<file path="src/rtl/fft_pkg.sv">
// Shared fixed-point constants and types for the radix-3^2 FFT datapath.
// TWIDDLE_CONJ_EN selects the conjugate (inverse-FFT) twiddle table.
package fft_pkg;

    localparam int DW    = 16;
    localparam int Q     = 15;
    localparam int ROUND = 1 << 14;

    localparam logic [15:0] W9_1_RE = 16'h620E;
    localparam logic [15:0] W9_1_IM = 16'hADB9;
    localparam logic [15:0] W9_2_RE = 16'h163A;
    localparam logic [15:0] W9_2_IM = 16'h81F2;
    localparam logic [15:0] W9_4_RE = 16'h87B8;
    localparam logic [15:0] W9_4_IM = 16'hD439;

    localparam logic signed [15:0] SAT_MAX = 16'sh7FFF;
    localparam logic signed [15:0] SAT_MIN = 16'sh8000;

    typedef struct packed {
        logic [DW-1:0] re;
        logic [DW-1:0] im;
    } cplx_t;

    // Conjugating a twiddle only flips the sign of its imaginary part.
    function automatic logic [DW-1:0] tw_im(input logic [DW-1:0] im);
`ifdef TWIDDLE_CONJ_EN
        tw_im = 16'h0000 - im;
`else
        tw_im = im;
`endif
    endfunction

endpackage

</file>
<file path="src/rtl/cmul_q15.sv">
// Two-stage Q1.15 complex multiplier with exact bypass, round-half-up and
// saturation; s1_en/s2_en let the caller stall each stage independently.
module cmul_q15 #(
    parameter int DW = 16,
    parameter int PW = 2 * DW + 1
) (
    input  logic          clk,
    input  logic          rst,
    input  logic          s1_en,
    input  logic          s2_en,
    input  logic          bypass,
    input  logic [DW-1:0] a_re,
    input  logic [DW-1:0] a_im,
    input  logic [DW-1:0] b_re,
    input  logic [DW-1:0] b_im,
    output logic [DW-1:0] y_re,
    output logic [DW-1:0] y_im,
    output logic          sat
);
    import fft_pkg::*;

    logic signed [2*DW-1:0] ar_s, ai_s, br_s, bi_s;
    logic signed [2*DW-1:0] p_rr_s, p_ii_s, p_ri_s, p_ir_s;
    logic signed [2*DW-1:0] p_rr_r, p_ii_r, p_ri_r, p_ir_r;
    logic                   bypass_r;
    logic signed [PW-1:0]   rnd_s, sum_re_s, sum_im_s, sh_re_s, sh_im_s;
    logic [DW:0]            lim_re_s, lim_im_s;

    // Clamp a rounded sum into Q1.15; the MSB of the result flags a clip.
    function automatic logic [DW:0] sat_q15(input logic signed [PW-1:0] v);
        if (v > PW'(SAT_MAX)) begin
            sat_q15 = {1'b1, SAT_MAX};
        end else if (v < PW'(SAT_MIN)) begin
            sat_q15 = {1'b1, SAT_MIN};
        end else begin
            sat_q15 = {1'b0, v[DW-1:0]};
        end
    endfunction

    // Partial products; bypass scales the sample so rounding returns it exactly.
    always_comb begin
        ar_s = (2*DW)'(signed'(a_re));
        ai_s = (2*DW)'(signed'(a_im));
        br_s = (2*DW)'(signed'(b_re));
        bi_s = (2*DW)'(signed'(b_im));
        if (bypass) begin
            p_rr_s = ar_s <<< Q;
            p_ii_s = '0;
            p_ri_s = '0;
            p_ir_s = ai_s <<< Q;
        end else begin
            p_rr_s = ar_s * br_s;
            p_ii_s = ai_s * bi_s;
            p_ri_s = ar_s * bi_s;
            p_ir_s = ai_s * br_s;
        end
    end

    // Stage 1 register: products and bypass flag.
    always_ff @(posedge clk) begin
        if (rst) begin
            p_rr_r   <= '0;
            p_ii_r   <= '0;
            p_ri_r   <= '0;
            p_ir_r   <= '0;
            bypass_r <= 1'b0;
        end else if (s1_en) begin
            p_rr_r   <= p_rr_s;
            p_ii_r   <= p_ii_s;
            p_ri_r   <= p_ri_s;
            p_ir_r   <= p_ir_s;
            bypass_r <= bypass;
        end else begin
            bypass_r <= bypass_r;
        end
    end

    // Combine, round and saturate the stage-1 products.
    always_comb begin
        rnd_s    = bypass_r ? PW'(0) : PW'(ROUND);
        sum_re_s = PW'(p_rr_r) - PW'(p_ii_r) + rnd_s;
        sum_im_s = PW'(p_ri_r) + PW'(p_ir_r) + rnd_s;
        sh_re_s  = sum_re_s >>> Q;
        sh_im_s  = sum_im_s >>> Q;
        lim_re_s = sat_q15(sh_re_s);
        lim_im_s = sat_q15(sh_im_s);
    end

    assign sat = lim_re_s[DW] | lim_im_s[DW];

    // Stage 2 register: final lane result, held while downstream stalls.
    always_ff @(posedge clk) begin
        if (rst) begin
            y_re <= '0;
            y_im <= '0;
        end else if (s2_en) begin
            y_re <= lim_re_s[DW-1:0];
            y_im <= lim_im_s[DW-1:0];
        end else begin
            y_im <= y_im;
        end
    end

endmodule

</file>
<file path="src/rtl/twiddle_mult_stage.sv">
// Applies W9^k to lane 1 and W9^2k to lane 2 of each radix-3 butterfly triple.
// Define TWIDDLE_CONJ_EN for the conjugate (inverse-FFT) twiddle direction.
module twiddle_mult_stage #(
    parameter int DW = 16,
    parameter int PW = 2 * DW + 1
) (
    input  logic          clk,
    input  logic          rst,
    input  logic          in_valid,
    output logic          in_ready,
    input  logic          in_sof,
    input  logic [DW-1:0] x0_re,
    input  logic [DW-1:0] x0_im,
    input  logic [DW-1:0] x1_re,
    input  logic [DW-1:0] x1_im,
    input  logic [DW-1:0] x2_re,
    input  logic [DW-1:0] x2_im,
    output logic          out_valid,
    input  logic          out_ready,
    output logic [DW-1:0] y0_re,
    output logic [DW-1:0] y0_im,
    output logic [DW-1:0] y1_re,
    output logic [DW-1:0] y1_im,
    output logic [DW-1:0] y2_re,
    output logic [DW-1:0] y2_im,
    output logic [1:0]    out_k,
    output logic          sat_flag
);
    import fft_pkg::*;

    logic [1:0]    k_r, k_used_s, k_next_s, s1_k_r, out_k_r;
    logic          s1_valid_r, out_valid_r, sat_flag_r;
    logic          s2_load_s, in_ready_s, in_fire_s, s1_move_s;
    logic          bypass_s, sat1_s, sat2_s;
    cplx_t         tw1_s, tw2_s;
    logic [DW-1:0] x0_re_r, x0_im_r, y0_re_r, y0_im_r;

    // Exponent 0 is never looked up: that lane runs in bypass instead.
    function automatic cplx_t twiddle(input logic [2:0] e);
        case (e)
            3'd1:    twiddle = '{re: W9_1_RE, im: tw_im(W9_1_IM)};
            3'd2:    twiddle = '{re: W9_2_RE, im: tw_im(W9_2_IM)};
            3'd4:    twiddle = '{re: W9_4_RE, im: tw_im(W9_4_IM)};
            default: twiddle = '{re: 16'h0000, im: 16'h0000};
        endcase
    endfunction

    // Twiddle index for the beat being offered and its successor.
    always_comb begin
        k_used_s = in_sof ? 2'd0 : k_r;
        if (k_used_s == 2'd2) begin
            k_next_s = 2'd0;
        end else begin
            k_next_s = k_used_s + 2'd1;
        end
        bypass_s = (k_used_s == 2'd0);
        tw1_s    = twiddle({1'b0, k_used_s});
        tw2_s    = twiddle({k_used_s, 1'b0});
    end

    // Handshake: S2 loads when empty or draining; S1 follows S2.
    always_comb begin
        s2_load_s  = !out_valid_r || out_ready;
        in_ready_s = !s1_valid_r || s2_load_s;
        in_fire_s  = in_valid && in_ready_s;
        s1_move_s  = s1_valid_r && s2_load_s;
    end

    // Control state, lane-0 delay line and sticky saturation flag.
    always_ff @(posedge clk) begin
        if (rst) begin
            k_r         <= 2'd0;
            s1_valid_r  <= 1'b0;
            out_valid_r <= 1'b0;
            s1_k_r      <= 2'd0;
            out_k_r     <= 2'd0;
            x0_re_r     <= '0;
            x0_im_r     <= '0;
            y0_re_r     <= '0;
            y0_im_r     <= '0;
            sat_flag_r  <= 1'b0;
        end else begin
            if (in_fire_s) begin
                k_r     <= k_next_s;
                s1_k_r  <= k_used_s;
                x0_re_r <= x0_re;
                x0_im_r <= x0_im;
            end
            if (in_ready_s) begin
                s1_valid_r <= in_valid;
            end
            if (s2_load_s) begin
                out_valid_r <= s1_valid_r;
            end
            if (s1_move_s) begin
                out_k_r    <= s1_k_r;
                y0_re_r    <= x0_re_r;
                y0_im_r    <= x0_im_r;
                sat_flag_r <= sat_flag_r | sat1_s | sat2_s;
            end
        end
    end

    cmul_q15 #(.DW(DW), .PW(PW)) u_lane1 (
        .clk    (clk),
        .rst    (rst),
        .s1_en  (in_fire_s),
        .s2_en  (s1_move_s),
        .bypass (bypass_s),
        .a_re   (x1_re),
        .a_im   (x1_im),
        .b_re   (tw1_s.re),
        .b_im   (tw1_s.im),
        .y_re   (y1_re),
        .y_im   (y1_im),
        .sat    (sat1_s)
    );

    cmul_q15 #(.DW(DW), .PW(PW)) u_lane2 (
        .clk    (clk),
        .rst    (rst),
        .s1_en  (in_fire_s),
        .s2_en  (s1_move_s),
        .bypass (bypass_s),
        .a_re   (x2_re),
        .a_im   (x2_im),
        .b_re   (tw2_s.re),
        .b_im   (tw2_s.im),
        .y_re   (y2_re),
        .y_im   (y2_im),
        .sat    (sat2_s)
    );

    assign in_ready  = in_ready_s;
    assign out_valid = out_valid_r;
    assign out_k     = out_k_r;
    assign y0_re     = y0_re_r;
    assign y0_im     = y0_im_r;
    assign sat_flag  = sat_flag_r;

endmodule

</file>
<file path="config.mk">
export PLATFORM = asap7
export DESIGN_NAME = twiddle_mult_stage
export DESIGN_NICKNAME = d
export VERILOG_FILES = /design/src/rtl/fft_pkg.sv /design/src/rtl/cmul_q15.sv /design/src/rtl/twiddle_mult_stage.sv
export SDC_FILE = /design/constraint.sdc
export NUM_CORES = 2
export LEC_CHECK = 0
export ABC_AREA = 0
export BUFFER_PORTS_ARGS = -buffer_cell BUFx2_ASAP7_75t_R
export CAP_MARGIN = 20
export CORE_MARGIN = 2
export CORE_UTILIZATION = 53
export CORNER = BC
export DETAILED_ROUTE_END_ITERATION = 10
export GPL_ROUTABILITY_DRIVEN = 0
export PLACE_DENSITY = 0.72
export SYNTH_ARGS = -nofsm -noshare
export SYNTH_HDL_FRONTEND = slang
export SYNTH_SLANG_ARGS = --single-unit
</file>
<file path="constraint.sdc">
# times in ps, capacitances in fF
create_clock -name clk -period 1110 [get_ports clk]
set_input_delay 166.5 -clock clk [delete_from_list [all_inputs] [get_ports clk]]
set_output_delay 166.5 -clock clk [all_outputs]
set_load 5 [all_outputs]
</file>
======== Word-level counts from Yosys, hierarchy flattened ========
Cells that the tools add are included.
cells by class
  muxes and demuxes ....................... 21
  equality and inequality tests ........... 2
  $add $sub $neg .......................... 9
  bitwise operators ....................... 4
  multiply operators ...................... 8
  magnitude comparators ................... 8
  reduce and logical (&&, ||, !) cells .... 7
operators with widths
  operator                count
  $mul A16 B16 Y32        8
  $mux W32                8
  $mux W17                8
  $add A33 B16 Y33        4
  $gt A18 B16 Y1 const B  4
  $lt A18 B16 Y1 const B  4
  $add A32 B32 Y33        2
  $sub A32 B32 Y33        2
  $pmux W32 S2            1
  $pmux W31 S2            1
  $mux W15                1
  $mux W2                 2
  $or A1 B1 Y1            4
  $add A2 B1 Y2 const B   1
  $eq A2 B1 Y1 const B    1
  $eq A2 B2 Y1 const B    1
  $logic_and A1 B1 Y1     2
  $logic_not A1 Y1        2
  $logic_not A2 Y1        1
  $logic_or A1 B1 Y1      2
storage, ports and cells
  word-level logic and storage cells ...... 82
  register bits ........................... 394
  output and inout bits ................... 101

======== Depth between registers and ports, before layout ========
  word-level depth ........................ 8
  gate-level depth with buffers ........... 39
  depth with buffers taken out ............ 34

======== Cells and area by module ========
A second synthesis with hierarchy kept.
unflattened totals
  cells, all modules ...................... 13075
  area total of the unflattened synthesis .. 1451.395 um^2
by module, submodules not included
  module               instances  cells each  seq. area each (um^2)  area an instance (um^2)
  cmul_q15 at u_lane2  1          6378        46.948                 704.622
  cmul_q15 at u_lane1  1          6364        46.948                 703.777
  twiddle_mult_stage   1          333         21.287                 42.996

======== Least setup slack after synthesis ========
No wires, ideal clock.
  path kind ............................... input to register
  from .................................... input in_sof
  to ...................................... register u_lane2.p_ri_r[29]
  arrival time ............................ 1018.3 ps
  buffers on the path ..................... 10
  slack ................................... 76.9 ps
  required time ........................... 1095.2 ps
  stages on the path ...................... 37
  path through ............................ INVx2 -> AND3x1 -> BUFx2 -> BUFx2 -> BUFx2 -> BUFx2 -> BUFx2 -> BUFx2 -> BUFx2 -> BUFx2 -> BUFx2 -> BUFx2 -> AOI21x1 -> FAx1 -> XNOR2x2 -> FAx1 -> XOR2x2 -> FAx1 -> MAJx2 -> OAI22x1 -> FAx1 -> INVx1 -> FAx1 -> OR3x1 -> OR3x1 -> AND2x2 -> MAJx2 -> MAJx2 -> AND3x1 -> OR3x1 -> MAJx2 -> MAJx2 -> OA21x2 -> OA21x2 -> OA22x2 -> XNOR2x2 -> AOI21x1
on the way
  word-level cells in the longest chain between the ends .. 5
  elaborated cells between the ends (all ways) .. 7
  those cells by class .................... mul (1); eq/ne (2); mux (3); reduce/logical (1)
ends and longest elaborated chain
  item                                                 line                      source
  start: declaration                                   twiddle_mult_stage.sv:11  input logic in_sof,
  $mux W2 *                                            twiddle_mult_stage.sv:50  k_used_s = in_sof ? 2'd0 : k_r;
  $eq A2 B2 Y1 / $eq A2 B1 Y1 (equally long branches)  twiddle_mult_stage.sv:40  case (e)
  $pmux W32 S2                                         twiddle_mult_stage.sv:40
  $mul A16 B16 Y32                                     cmul_q15.sv:54            p_ri_s = ar_s * bi_s;
  $mux W32 *                                           cmul_q15.sv:46            if (bypass) begin
  end signal: assignment                               cmul_q15.sv:70            p_ri_r <= p_ri_s;
  end: declaration                                     cmul_q15.sv:24            logic signed [2*DW-1:0] p_rr_r, p_ii_r, p_ri_r, p_ir_r;
Mark *: on every way between the ends. The rest lies on a longest branch, timed or not.
A chain may end at the register's enable or synchronous reset.

======== Worst setup path in the final report ========
  from .................................... input in_sof
  to ...................................... register u_lane2.p_ri_r[28]
Same word-level chain as after synthesis.

==> flow_summary.toml <==
[sta]
fmax_mhz = 1004
rsz0062_at_grt = "no"
setup_viol = 0
finalSetupTns_ps = 0
whs_ps = 41.20
clock_skew_ps = 11.59
slew_headroom_pct = -12.73
slew_violations = 39
finalCritPeriodShare_pct = 89.77
final-hold-violation-count = 0
worstMarginPinSlew_ps = 360.7
period_needed_ps = 996.4

[clock_network]
cts_buffers = 22
cts.sinks = 380
clockRootBuffer = "BUFx16f"
postCtsResizedCells = 0
clock_path_buffers = 3
path_clk_slew_ps = 16
cts_tree = "done"
cts_hold_buf = 0
cts.htree.levels = 1
clkLatencyLatePin_ps = 73
cts_setup_buffers = 0

[yosys]
synthFlopType = "DFFHQNx1"
ys_seq_elements = 380
avgSynthCellArea_um2 = 0.1149
synth_commonest_cells = "INVx1 (1410), FAx1 (798), XNOR2x2 (751)"
synth_top_area_share_pct = 15.30
ys_seq_area_share_pct = 10.41
synth_top_area_cell = "FAx1"
synthArstFlopShare_pct = 0
synth.area.top_cells = "FAx1 (15%), XNOR2x2 (11%), DFFHQNx1 (10%), XOR2x2 (6.7%), INVx1 (5.8%)"
syn_inst = 9263
synth.most_common_cell = "INVx1"
synthesis.area_um2 = 1065
yosysUniqueCellTypes = 54
synth_warnings = 1
syn_nets = 10160

[setup_path]
critPathRequiredTime_ps = 1161
crit_path_max_fanout = 76
cp_slowest_cell = "FAx1"
critical_path_class = "input port to flip-flop"
cp-startpoint = "in_sof"
arrival_ps = 1047
endpoint_kind = "flip-flop"
rr_startpoint = "k_r[0]"
cpPeakStageDelay_ps = 99
r2r_slack_ps = 186
critical_path.startpoint_type = "input port"
path_delay_family = "adder cells"
path_common_cell = "MAJx2"
cp_num_buf_inv = 3

[route]
viasPerCell = 8.681
m4_length_um = 5477
wl_m2_um = 9207
m3_length_um = 13450
post-route-drc-count = 0
detail_route.iter0.violations = 2504
postRouteAntennaNets = 0
via_count = 81270
wl_per_cell_um = 3.084
drt-total-wl_um = 28870
firstDrtPassIters = 7

[layout]
drive_above_1_share_pct = 38.37
stdcell_count = 9362
area_growth_pct = 0.09223
nNetsFinal = 9833
fillers = 10290
diodes = 0
utilization_pct = 53.44

[grt]
grt.total_usage_pct = 14.11
gr-total-overflow = 0
grt_start_max_net_pins = 116
first_global_vias = 72520
grt_pass1_wl_um = 42680

[die]
start_util_pct = 53.39
die_y_um = 48.82
die_w_um = 48.82
die_area_um2 = 2383
num_rows = 165
ios = 202
coreArea_um2 = 1994

[placement]
hpwlAfterDp_um = 22400
io_buffers = 201
placed_cells = 9323

[status]
outcome = "finished with violations"
violations = "max-slew violations"

[power]
vdd_drop_max_mv = 1.764
leakage_nw = 812.6
power_density_nw_per_um2 = 3264

[min_path]
hold_path.class = "flip-flop to flip-flop"
hp-start = "u_lane2.p_ri_r[1]"

[run]
drv_cap = 0
[layout by cell type (no fill, tap or decap), types with 213 or more instances in the layout]
master       n
AND2x2     516
AND3x1     424
AO21x1     642
DFFHQNx1   380
FAx1       798
INVx1     1409
MAJx2      264
NAND2x1    573
NOR2x1     311
OA211x2    402
OA21x2     414
OR3x1      213
XNOR2x2    751
XOR2x2     446
[flip-flops by register name, summed over array words and instances, names as in the netlist, 30 cells and up]
register	count
u_lane1.p_ii_r	31
u_lane1.p_ir_r	30
u_lane1.p_ri_r	30
u_lane1.p_rr_r	30
u_lane2.p_ii_r	32
u_lane2.p_ir_r	30
u_lane2.p_ri_r	30
u_lane2.p_rr_r	30
[power breakdown]
| part | internal, W | switching, W | leakage, nW |
|---|---|---|---|
| combinational | 0.00110 | 0.00120 | 739 |
| clock | 0.000305 | 0.000216 | 12.3 |
| sequential | 0.000592 | 0.0000600 | 61.3 |
[worst reg2reg max path, delay by kind of cell (launching register included)]
family	cells	stage delay, ps
fa+ha+maj	7	320
buf+inv	6	151
xor+xnor	1	20
simple gates	8	264
flops	1	41
compound gates	6	114
[through the flow]
| stage | instance area [µm²] | total power, W | setup slack [ps] |
|---|---|---|---|
| after global placement | 1053 | 0.002939 | 76.74 |
| after floorplan | 1065 | 0.002727 | 76.90 |
| after global routing | 1066 | 0.003583 | 100.9 |
| after detailed placement | 1053 | 0.002957 | 63.73 |
| final | 1066 | 0.003478 | 113.6 |
| after CTS | 1066 | 0.003470 | 146.5 |
[kinds of logic (layout without fill, tap and decap cells)]
group / count (synthesis) / count (layout) / synth area share, %
XOR/XNOR: 1210 / 1210 / 18.24
buffers and inverters: 2058 / 1744 / 10.31
AND/OR/NAND/NOR: 2395 / 2395 / 20.04
adder cells (fa/ha/maj): 1062 / 1062 / 18.55
flip-flops: 380 / 380 / 10.41
AO/OA/AOI/OAI: 2158 / 2158 / 22.45
[metal layers]
metal / GRT usage [%] / share of wire (%) / vias up
M6: 0.1313 / 0.17 / 8
M7: 0.05548 / 0.038 / -
M2: 32.33 / 32 / 45270
M5: 1.958 / 2.3 / 38
M1: - / - / 27950
M3: 27.38 / 47 / 7366
M4: 7.207 / 19 / 643
[final cells by class]
cell class / instances / area (µm²) / share of cell area [%]
multi-input cells: 6825 / 844.6 / 79.25
flip-flops and latches: 380 / 110.8 / 10.40
inverters: 1415 / 62.02 / 5.820
repair buffers: 290 / 23.26 / 2.182
well taps: 413 / 12.04 / 1.130
clock buffers: 29 / 10.96 / 1.029
clock inverters: 10 / 2.041 / 0.1915
[final timing paths]
check | depth (start not counted) | endpoint
hold / removal | 1 | u_lane2.p_ri_r[1]
setup / recovery | 25 | u_lane2.p_ri_r[28]
setup reg to reg | 28 | u_lane1.p_ri_r[29]
hold reg to reg | 1 | u_lane2.p_ri_r[1]
Power figures use the tool's default switching activity.
